## config.mk

```make
export PLATFORM = asap7
export DESIGN_NAME = stream_buf
export DESIGN_NICKNAME = d
export VERILOG_FILES = /design/src/rtl/stream_buf_pkg.sv /design/src/rtl/stream_buf_mem.sv /design/src/rtl/stream_buf.sv
export SDC_FILE = /design/constraint.sdc
export NUM_CORES = 1
export LEC_CHECK = 0
export BUFFER_PORTS_ARGS = -buffer_cell BUFx2_ASAP7_75t_R
export CORE_MARGIN = 2
export CORE_UTILIZATION = 55
export CORNER = TC
export DETAILED_ROUTE_END_ITERATION = 6
export PLACE_DENSITY = 0.77
export SYNTH_ARGS = -nofsm -noshare
export SYNTH_HDL_FRONTEND = slang
export SYNTH_SLANG_ARGS = --single-unit
```

## constraint.sdc

```tcl
# times in ps, capacitances in fF
create_clock -name clk -period 270 [get_ports clk]
set_input_delay 40.5 -clock clk [delete_from_list [all_inputs] [get_ports clk]]
set_output_delay 40.5 -clock clk [all_outputs]
set_load 1 [all_outputs]
```

## src/rtl/stream_buf_pkg.sv

```systemverilog
// Shared types and defaults for the stream_buf sample FIFO.
// Optional checksum feature is enabled by STREAM_BUF_CHKSUM_EN.
package stream_buf_pkg;

    localparam int WIDTH_DEF = 8;
    localparam int DEPTH_DEF = 8;
    localparam int LVL_W     = $clog2(DEPTH_DEF) + 1;

    typedef logic [LVL_W-1:0]     level_t;
    typedef logic [WIDTH_DEF-1:0] sample_t;

    typedef enum logic [1:0] {
        ST_EMPTY,
        ST_PARTIAL,
        ST_FULL
    } state_e;

endpackage

```

## src/rtl/stream_buf_mem.sv

```systemverilog
// DEPTH x WIDTH register array, one write port, one registered read port.
// A same-cycle write to the read address is forwarded to the read register.
module stream_buf_mem
    import stream_buf_pkg::*;
#(
    parameter int WIDTH = WIDTH_DEF,
    parameter int DEPTH = DEPTH_DEF
) (
    input  logic                     clk,
    input  logic                     rst,
    input  logic                     we_i,
    input  logic [$clog2(DEPTH)-1:0] waddr_i,
    input  logic [WIDTH-1:0]         wdata_i,
    input  logic [$clog2(DEPTH)-1:0] raddr_i,
    output logic [WIDTH-1:0]         rdata_o
);

    logic [WIDTH-1:0] mem_q [DEPTH];
    logic [WIDTH-1:0] rdata_q;
    logic [WIDTH-1:0] rdata_d;

    always_ff @(posedge clk) begin
        if (we_i) begin
            mem_q[waddr_i] <= wdata_i;
        end
    end

    always_comb begin
        rdata_d = mem_q[raddr_i];
        if (we_i && (waddr_i == raddr_i)) begin
            rdata_d = wdata_i;
        end
    end

    always_ff @(posedge clk or posedge rst) begin
        if (rst) begin
            rdata_q <= '0;
        end else begin
            rdata_q <= rdata_d;
        end
    end

    assign rdata_o = rdata_q;

endmodule

```

## src/rtl/stream_buf.sv

```systemverilog
// Sample FIFO with drop counter and optional running checksum.
// Checksum register is built only when STREAM_BUF_CHKSUM_EN is defined.
module stream_buf
    import stream_buf_pkg::*;
#(
    parameter int WIDTH = WIDTH_DEF,
    parameter int DEPTH = DEPTH_DEF
) (
    input  logic                   clk,
    input  logic                   rst,
    input  logic                   in_vld,
    input  logic [WIDTH-1:0]       in_data,
    output logic                   out_vld,
    input  logic                   out_rdy,
    output logic [WIDTH-1:0]       out_data,
    output logic [$clog2(DEPTH):0] level,
    output logic [7:0]             drop_cnt,
    input  logic                   sum_clr,
    output logic [WIDTH-1:0]       chksum
);

    localparam int AW = $clog2(DEPTH);
    localparam int LW = AW + 1;

    state_e          state_q, state_d;
    logic [AW-1:0]   wr_ptr_q, wr_ptr_d;
    logic [AW-1:0]   rd_ptr_q, rd_ptr_d;
    logic [LW-1:0]   level_q, level_d;
    logic [7:0]      drop_q, drop_d;
    logic            full;
    logic            pop;
    logic            wr;
    logic            drop;

    assign out_vld  = (state_q != ST_EMPTY);
    assign level    = level_q;
    assign drop_cnt = drop_q;

    always_comb begin
        full = (state_q == ST_FULL);
        pop  = out_vld && out_rdy;
        wr   = in_vld && (!full || pop);
        drop = in_vld && full && !pop;
    end

    always_comb begin
        wr_ptr_d = wr_ptr_q;
        rd_ptr_d = rd_ptr_q;
        level_d  = level_q;
        drop_d   = drop_q;
        if (wr) begin
            wr_ptr_d = wr_ptr_q + AW'(1);
        end
        if (pop) begin
            rd_ptr_d = rd_ptr_q + AW'(1);
        end
        unique case ({wr, pop})
            2'b10:   level_d = level_q + LW'(1);
            2'b01:   level_d = level_q - LW'(1);
            default: level_d = level_q;
        endcase
        if (drop && (drop_q != 8'hFF)) begin
            drop_d = drop_q + 8'd1;
        end
    end

    always_comb begin
        state_d = state_q;
        unique case (state_q)
            ST_EMPTY: begin
                if (wr) state_d = ST_PARTIAL;
            end
            ST_PARTIAL: begin
                if (pop && !wr && level_q == LW'(1)) begin
                    state_d = ST_EMPTY;
                end else if (wr && !pop
                             && level_q == LW'(DEPTH - 1)) begin
                    state_d = ST_FULL;
                end
            end
            ST_FULL: begin
                if (pop && !wr) state_d = ST_PARTIAL;
            end
            default: state_d = ST_EMPTY;
        endcase
    end

    always_ff @(posedge clk or posedge rst) begin
        if (rst) begin
            state_q  <= ST_EMPTY;
            wr_ptr_q <= '0;
            rd_ptr_q <= '0;
            level_q  <= '0;
            drop_q   <= '0;
        end else begin
            state_q  <= state_d;
            wr_ptr_q <= wr_ptr_d;
            rd_ptr_q <= rd_ptr_d;
            level_q  <= level_d;
            drop_q   <= drop_d;
        end
    end

    // Read address looks one pop ahead so the head is ready next cycle.
    stream_buf_mem #(
        .WIDTH (WIDTH),
        .DEPTH (DEPTH)
    ) u_mem (
        .clk     (clk),
        .rst     (rst),
        .we_i    (wr),
        .waddr_i (wr_ptr_q),
        .wdata_i (in_data),
        .raddr_i (rd_ptr_d),
        .rdata_o (out_data)
    );

`ifdef STREAM_BUF_CHKSUM_EN
    logic [WIDTH-1:0] sum_q, sum_d;

    always_comb begin
        sum_d = sum_q;
        if (sum_clr) begin
            sum_d = wr ? in_data : '0;
        end else if (wr) begin
            sum_d = sum_q + in_data;
        end
    end

    always_ff @(posedge clk or posedge rst) begin
        if (rst) begin
            sum_q <= '0;
        end else begin
            sum_q <= sum_d;
        end
    end

    assign chksum = sum_q;
`else
    logic unused_sum_clr;
    assign unused_sum_clr = sum_clr;
    assign chksum = '0;
`endif

endmodule

```

==> run metrics, run 1 <==
max-slew violations=0; FP Rows=41; crit path max fanout=5; Clock power frac=0.090; number of DRC markers in iteration 0=146; Worst VDD drop=12.2 mV; failing checks=setup timing; CP startpoint kind=flip-flop; mapped cell area=71.0 µm²; pwr dens=30700 mW/mm²; Cells after Synth=520; Total Power=around 2.6 mW; Achievable Freq=3270 MHz; NumNets Final=631; clk slew on worst S/H paths=28 ps; fillers=593; Slew @ Worst Pin=between 90 and 100 ps; Hold Fails Final Rpt=0; Seq pwr share=0.365; clk sink count=92; status=complete, but fails checks; CP bufs+invs=2; Placeable Area=125 µm²; gr usage total=0.0736; Post-DRT Antenna Nets=0; total of warnings raised by yosys=1; endpoints failing setup=76; Initial Util=0.569; top_reg_cell synth=DFFHQNx1; Lkg Pwr=67.2 nW; die area=236 µm²; Syn-to-layout area delta=18.9%; M3 WL=696 µm; number of distinct library cells after synthesis=43; most area-hungry cell type in the Yosys netlist=DFFHQNx1; RSZ-0062 raised after global routing=true; Vias=between 4000 and 5000; count leader, synth=DFFHQNx1; Psw=around 0.98 mW; H-tree levels=3; largest net degree at the start of global routing=29; Buffers on Ports=32; GRT overflow=0; clock skew=about 5 ps; area share of the largest cell type after synthesis=0.263; internal power=1.61 mW; Worst EP arrival=~360 ps; synthesis-stage register bit count=slightly above 90; max-cap violation count=0; Comb pwr share=0.545; slowest CP cell=DFFASRHQNx1; WL final=around 1400 µm; fin util=0.676; vias per inst=6.94; first-pass iteration count of the detailed router=4; Worst Hold Class=in -> async; CTS Root Cell=BUFx4; Die Height=15.4 µm; Critical Path, Cell by Cell=AND2x4 > INVx8 > AND4x2 > OA21x2 > OA221x2 > BUFx6f > AND3x1 > AO31x2; clock buffer depth=2; required time of the critical path=about 320 ps; Seq/Total Area, Yosys=0.412; diodes inserted=0; M2 wire length=about 560 µm; Die Wd=15.4 µm; Rel. slew slack=0.713; Inserted Clock Buffers=9; vias in the first global route=4480; Routed M4 length=roughly 160 µm; hold_buf cts=0; Clock Latency Late Sink=about 67 ps; share of layout cells above drive strength 1=0.382; CTS tree=done; top area cells in the synthesized netlist=DFFHQNx1, DFFASRHQNx1, OA21x2; first-pass GRT wire length=2220 µm; # DRC=0; Critical Path Sink Type=flip-flop; top cell family by delay on the critical path=simple AND/OR/NAND/NOR gates; CP max stage delay=between 70 and 80 ps; sw frac=0.379; ys async rst share=0.304; per-cell routed wire length=2.03 µm; I/O Pins=between 40 and 50; fin crit share=1.13; crit path kind=reg -> reg; syn avg cell area=0.137 µm²; fin crit period=306 ps; final worst slack=-35.8 ps; Final Wtd Congestion=0.577; Post-DP HPWL=a little over 1000 µm; top post-synthesis cells by count=DFFHQNx1, AO21x1, INVx1
[power groups by stage]
| stage | combinational, mW | clock (mW) | sequential [mW] |
|---|---|---|---|
| final | 1.41 | 0.234 | 0.946 |
| after global routing | 1.47 | 0.245 | 0.959 |
| after CTS | 1.35 | 0.235 | 0.929 |
| after detailed placement | 1.32 | 0 | 0.940 |
| after global placement | 1.30 | 0 | 0.939 |
| after floorplan | 1.08 | 0 | 0.913 |
[kinds of logic after synthesis]
group | count (synthesis) | synth area share
and+or+nand+nor | 160 | 0.204
AOI/OAI and AO/OA | 156 | 0.265
buffers and inverters | 96 | 0.0856
DFF | 92 | 0.412
xor gates and xnor gates | 14 | 0.0318
other | 2 | 0.00123
[state kept, by name (all words and copies together), names as in the netlist]
register	cells
u_mem.mem_q	64
wr_ptr_q	3
state_q	2
drop_cnt	8
rd_ptr_q	3
level	4
u_mem.rdata_o	8
[path summary, 6_finish.rpt]
check	startpoint	to	slack (ps)	cells after the start
worst max-delay path	state_q[0]	u_mem.rdata_o[1]	-36	8
worst min-delay path	rst	drop_cnt[6]	2	3
worst max register to register	state_q[0]	u_mem.rdata_o[1]	-36	8
worst min register to register	drop_cnt[7]	drop_cnt[7]	60	1
max in group asynchronous	rst	state_q[0]	237	3
min in group clk	in_data[7]	u_mem.mem_q[5][7]	9	2
[stage by stage]
stage / hold WS [ps] / setup TNS (ps) / cell area (µm²) / instances / setup slack, ps
floorplan: 56.5 / -797 / 72.6 / 554 / -33.3
global placement: 59.2 / -929 / 78.9 / 673 / -28.4
detailed placement: 60.1 / -1261 / 78.9 / 673 / -35.4
CTS: 1.83 / -641 / 82.3 / 697 / -34.9
global route: 1.55 / -1382 / 84.4 / 705 / -40.4
finish: 1.50 / -932 / 84.4 / 705 / -35.8
[tightest hold or removal path: stages]
cell   delay (ps)
BUFx2          15
INVx1           7
BUFx3          42
[cell usage in the layout (no fill, tap or decap), types with 7 or more instances in the layout]
| cell | count |
|---|---|
| BUFx4 | 9 |
| NAND2x2 | 13 |
| OAI21x1 | 14 |
| AOI221x1 | 8 |
| NOR2x1 | 29 |
| INVx1 | 44 |
| NOR2x2 | 14 |
| BUFx6f | 21 |
| DFFHQNx1 | 64 |
| DFFASRHQNx1 | 28 |
| TIEHIx1 | 28 |
| OA21x2 | 44 |
| AO21x1 | 47 |
| XNOR2x2 | 12 |
| BUFx3 | 44 |
| OR3x1 | 21 |
| NAND2x1 | 33 |
| AO31x2 | 9 |
| BUFx2 | 35 |
| OAI22x1 | 7 |
| TIELOx1 | 8 |
| AND3x1 | 26 |
| AO221x1 | 8 |
[cell type report]
type	instances	area, µm²	area share
flip-flops and latches	92	29.3	0.347
tie cells	36	1.57	0.0186
clock inverters	3	0.262	0.00311
clock buffers	13	1.41	0.0168
multi-input cells	330	37.3	0.441
inverters	48	2.29	0.0271
repair buffers	101	9.96	0.118
well taps	82	2.39	0.0283
[repair_timing]
item	CTS	global route
resized for setup	25	30
gates cloned	3	3
setup buffers	5	5
pin swaps	16	10
setup endpoints to repair	80	79
[per-layer routing]
metal / GRT usage / part of all wire / vias up
M7: 0 / 0 / -
M6: 0 / 0 / 0
M5: 0.0196 / 0.018 / 0
M4: 0.0246 / 0.11 / 27
M3: 0.142 / 0.49 / 270
M2: 0.174 / 0.39 / 2686
M1: - / - / 1912
No activity file was read; power rests on OpenSTA's default activity.
==> run 2: changes to the inputs <==
Settings changed: PLACE_DENSITY 0.77 to 0.8, TNS_END_PERCENT set to 5.
==> run metrics, run 2 (synthesis results as in run 1) <==
fillers=roughly 630; WL final=1380 µm; Die Wd=15.4 µm; FP Rows=41; sw frac=0.365; fin crit period=306 ps; hold_buf cts=0; Rel. slew slack=0.721; first-pass iteration count of the detailed router=4; worst r2r dst=u_mem.rdata_o[1]; Post-DP HPWL=1050 µm; r2r setup slk=-36 ps; clock skew=4.41 ps; pwr dens=between 30000 and 40000 mW/mm²; endpoints failing setup=just under 60; Lkg Pwr=around 64 nW; Initial Util=0.569; vias per inst=approximately 7.0; Total Power=roughly 2.6 mW; RSZ-0062 raised after global routing=true; Critical Path Sink Type=flip-flop; GRT overflow=0; max-cap violation count=0; internal power=1.64 mW; Psw=0.944 mW; share of layout cells above drive strength 1=0.330; vias in the first global route=4447; Clock power frac=0.119; Hold Fails Final Rpt=0; fin crit share=1.13; M2 wire length=560 µm; Most flops, register=u_mem.mem_q; die area=236 µm²; R2R Path Start=state_q[1]; failing checks=setup timing; NumNets Final=626; gr usage total=0.0721; clk slew on worst S/H paths=approximately 26 ps; number of DRC markers in iteration 0=149; # DRC=0; Placeable Area=125 µm²; Vias=4932; Clock Latency Late Sink=approximately 66 ps; clock buffer depth=2; crit path max fanout=5; Die Height=about 15 µm; Inserted Clock Buffers=9; final worst slack=-35.6 ps; clk sink count=92; Slew @ Worst Pin=89.2 ps; most frequent cells in the layout=DFFHQNx1, AO21x1, BUFx3; status=complete, but fails checks; Achievable Freq=3270 MHz; I/O Pins=42; Final Wtd Congestion=0.572; Syn-to-layout area delta=16.0%; CTS Root Cell=BUFx4; Post-DRT Antenna Nets=0; most common cell after layout, fill and taps aside=DFFHQNx1; Worst Hold Class=in -> async; CP startpoint kind=flip-flop; CTS tree=done; cells on worst reg2reg path=8; Seq pwr share=0.357; Worst VDD drop=around 12 mV; Min Hold Slack=5.08 ps; Routed M4 length=between 100 and 150 µm; diodes inserted=0; required time of the critical path=approximately 320 ps; first-pass GRT wire length=2210 µm; Worst EP arrival=354 ps; Buffers on Ports=32; per-cell routed wire length=about 2.0 µm; H-tree levels=3; largest net degree at the start of global routing=29; M3 WL=~660 µm; Comb pwr share=0.524; max-slew violations=0; crit path kind=reg -> reg; number of flip-flops in the largest register=between 60 and 70
## run 2: changes by cell type in the layout (fill, tap and decap cells not counted), moves of 2 or more
cell,change
NAND2x2,-11
BUFx6f,-6
BUFx8,-2
NOR2x1,+14
BUFx24,+2
NAND2x1,+11
BUFx4f,+4
BUFx12f,-2
AND4x1,+2
BUFx2,-2
BUFx3,+3
INVx3,-2
AND4x2,-2
NOR2x2,-14
## run 2: worst max path at each step
stage	slack, ps	depth (start not counted)	start	end
after floorplan	-33	7	state_q[1]	u_mem.rdata_o[6]
after global placement	-34	7	state_q[0]	u_mem.rdata_o[6]
after detailed placement	-39	7	state_q[0]	u_mem.rdata_o[6]
after CTS	-33	8	state_q[1]	u_mem.rdata_o[1]
after global routing	-40	7	rd_ptr_q[1]	u_mem.rdata_o[1]
final	-36	8	state_q[1]	u_mem.rdata_o[1]
## run 2: routing by layer
metal	part of all wire	GRT usage
M2	0.41	0.173
M3	0.48	0.143
M4	0.10	0.0174
M5	0.017	0.0173
M6	0	0
M7	0	0
## run 2: final cells by class
class                   instances  area [µm²]  share of cell area
clock buffers                  16        2.42              0.0294
repair buffers                 96        8.86               0.108
multi-input cells             330        35.6               0.432
well taps                      82        2.39              0.0290
inverters                      48        2.29              0.0278
flip-flops and latches         92        29.3               0.355
tie cells                      36        1.57              0.0191
## run 2: critical path: stages, from the launching register on
cell and delay, ps:
DFFASRHQNx1 69, AND2x4 31, BUFx4f 23, OA31x2 33, OA21x2 25, OA221x2 32, BUFx6f 23, AND3x1 27
AO31x2 25
## run 2: what timing repair did
item / in CTS / in global routing
setup endpoints to repair: 53 / 79
gates resized for setup: 7 / 2
pin swaps: 11 / 6
setup buffers: 2 / 2
## run 2: power by group through the flow
stage          Sequential (mW)  Combinational (mW)  Clock (mW)
2_1_floorplan            0.913                1.08           0
3_3_place_gp             0.936                1.31           0
3_5_place_dp             0.941                1.33           0
4_1_cts                  0.924                1.35       0.308
5_1_grt                  0.938                1.41       0.320
6_report                 0.925                1.36       0.308
## run 2: through the flow
step           cells  cell area (µm²)  setup slack [ps]  TNS (ps)   util
2_1_floorplan    554             72.5             -33.3      -958      -
3_3_place_gp     680             79.4             -34.3      -607  0.635
3_5_place_dp     680             79.4             -38.6      -752  0.635
4_1_cts          698             82.2             -33.1      -581  0.658
5_1_grt          700             82.4             -39.6     -1337  0.660
6_report         700             82.4             -35.6      -765  0.660
==> run 3: changes to the inputs <==
Settings changed: ABC_AREA set to 1, SLEW_MARGIN set to 20.
==> run metrics, run 3 <==
r2r setup slk=-29 ps; Lkg Pwr=~68 nW; M2 wire length=~560 µm; CP max stage delay=70 ps; Post-DRT Antenna Nets=0; CP bufs+invs=3; Slew @ Worst Pin=between 80 and 90 ps; Worst VDD drop=roughly 7.8 mV; largest net degree at the start of global routing=29; max-cap violation count=0; Cells after Synth=546; CP endpoint=u_mem.rdata_o[3]; Clock Latency Late Sink=66 ps; FP Rows=42; per-cell routed wire length=1.98 µm; Worst setup startpoint=state_q[0]; Worst EP arrival=346 ps; Place WS=-31.3 ps; Comb pwr share=0.581; R2R Path Start=state_q[0]; Hold Fails Final Rpt=0; CTS Root Cell=BUFx4; placed cell area=between 80 and 90 µm²; die area=around 250 µm²; endpoints failing setup=84; first-pass iteration count of the detailed router=4; CTS tree=done; H-tree levels=3; slowest CP cell=DFFASRHQNx1; Inserted Clock Buffers=9; count leader, synth=NOR2x1; hold path cells=3; diodes inserted=0; area share of the largest cell type after synthesis=0.249; syn avg cell area=0.137 µm²; total of warnings raised by yosys=1; gr usage total=0.0737; share of layout cells above drive strength 1=0.271; mapped cell area=75.0 µm²; clock skew=4.41 ps; Routed M4 length=145 µm; Buffers on Ports=32; fin crit period=about 300 ps; Rel. slew slack=0.737; final worst slack=-29.1 ps; failing checks=setup timing; Seq pwr share=0.334; # DRC=0; fin crit share=1.11; top cell family by delay on the critical path=compound AO/OA/AOI/OAI gates; most common cell after layout, fill and taps aside=NOR2x1; required time of the critical path=317 ps; clk slew on worst S/H paths=26 ps; Placeable Area=132 µm²; max-slew violations=0; number of distinct library cells after synthesis=28; cell depth of the worst setup path=10; M3 WL=approximately 730 µm; fin area=87.6 µm²; Achievable Freq=3340 MHz; Critical Path, Cell by Cell=BUFx3 > AOI21x1 > BUFx3 > NAND2x2 > BUFx6f > AOI21x1 > OAI21x1 > AOI21x1 > NOR2x1 > OAI21x1; Die Wd=15.7 µm; CP startpoint kind=flip-flop; Final Wtd Congestion=0.561; RSZ-0062 raised after global routing=true; worst r2r dst=u_mem.rdata_o[3]; Critical Path Sink Type=flip-flop; most frequent cells in the layout=NOR2x1, DFFHQNx1, AOI21x1; Psw=1.13 mW; cells on worst reg2reg path=10; most frequent CP cell=AOI21x1; top area cells in the synthesized netlist=DFFHQNx1, DFFASRHQNx1, AOI21x1; GRT overflow=0; NumNets Final=660; top post-synthesis cells by count=NOR2x1, DFFHQNx1, AOI21x1; status=complete, but fails checks; number of flip-flops in the largest register=64; Initial Util=0.570; Vias=5012; top_reg_cell synth=DFFHQNx1; Seq/Total Area, Yosys=0.390; clk sink count=between 90 and 100; first-pass GRT wire length=2360 µm; I/O Pins=42; ys async rst share=0.304; Worst Hold Class=in -> reg; synthesis-stage register bit count=92; Post-DP HPWL=approximately 1100 µm; sw frac=0.418; clock buffer depth=2; pwr dens=31000 mW/mm²; most area-hungry cell type in the Yosys netlist=DFFHQNx1; vias in the first global route=about 4600; number of DRC markers in iteration 0=66; Die Height=about 16 µm; crit path kind=reg -> reg; crit path max fanout=13; Most flops, register=u_mem.mem_q; Clock power frac=0.085; Syn-to-layout area delta=16.8%; WL final=1460 µm; vias per inst=around 6.8; internal power=1.58 mW
==> run 3: worst min-delay path: stages <==
cell	delay (ps)
BUFx2	19
NOR2x1	15
AOI211x1	12
==> run 3: routing by layer <==
layer,track usage,vias to the layer above,part of all wire
M1,-,1947,-
M2,0.174,2766,0.38
M4,0.0158,21,0.099
M3,0.149,278,0.50
M6,0,0,0
M5,0.0170,0,0.017
M7,0,-,0
==> run 3: layout make-up <==
class / instances / area (µm²)
Clock buffer: 13 / 1.43
Clock inverter: 3 / 0.219
Fill cell: 650 / 44.0
Inverter: 36 / 1.65
Multi-Input combinational cell: 367 / 40.6
Sequential cell: 92 / 29.3
Tap cell: 84 / 2.45
Tie cell: 36 / 1.57
Timing Repair Buffer: 105 / 10.4
==> run 3: power groups by stage <==
stage	clock network (mW)	logic, mW	registers [mW]
after floorplan	0	1.19	0.910
after global placement	0	1.48	0.924
after detailed placement	0	1.50	0.928
after CTS	0.232	1.55	0.906
after global routing	0.244	1.65	0.918
final	0.231	1.58	0.906
==> run 3: logic make-up after synthesis <==
logic type,Yosys count,synth area share
AO/OA/AOI/OAI,174,0.249
AND/OR/NAND/NOR,176,0.248
flip-flops,92,0.390
buffers and inverters,85,0.0750
XOR/XNOR,17,0.0365
other,2,0.00117
==> run 3: through the flow <==
step / utilization / setup TNS [ps] / hold slack [ps] / power (mW) / instances
final: 0.666 / -684 / 4.93 / 2.71 / 736
after global routing: 0.666 / -1528 / 1.43 / 2.81 / 736
after CTS: 0.662 / -410 / 2.91 / 2.69 / 733
after detailed placement: 0.642 / -853 / 55.5 / 2.43 / 711
after global placement: 0.642 / -696 / 54.8 / 2.40 / 711
after floorplan: - / -2129 / 51.3 / 2.10 / 580
==> run 3: repair_timing <==
| item | 4_1_cts | 5_1_grt |
|---|---|---|
| gates resized for setup | 12 | 3 |
| pin swaps | 9 | 5 |
| setup endpoints to repair | 84 | 86 |
| hold endpoints to repair | 0 | 0 |
| setup buffers | 5 | 2 |
| gates cloned | 1 | 1 |
| hold buffers | 0 | 0 |
==> run 3: how the worst min path moves through the flow <==
| stage | start | to |
|---|---|---|
| 3_3_place_gp | drop_cnt[7] | drop_cnt[7] |
| 5_1_grt | in_vld | state_q[1] |
| 4_1_cts | in_vld | state_q[1] |
| 6_report | in_vld | state_q[1] |
| 3_5_place_dp | drop_cnt[7] | drop_cnt[7] |
| 2_1_floorplan | in_vld | state_q[1] |
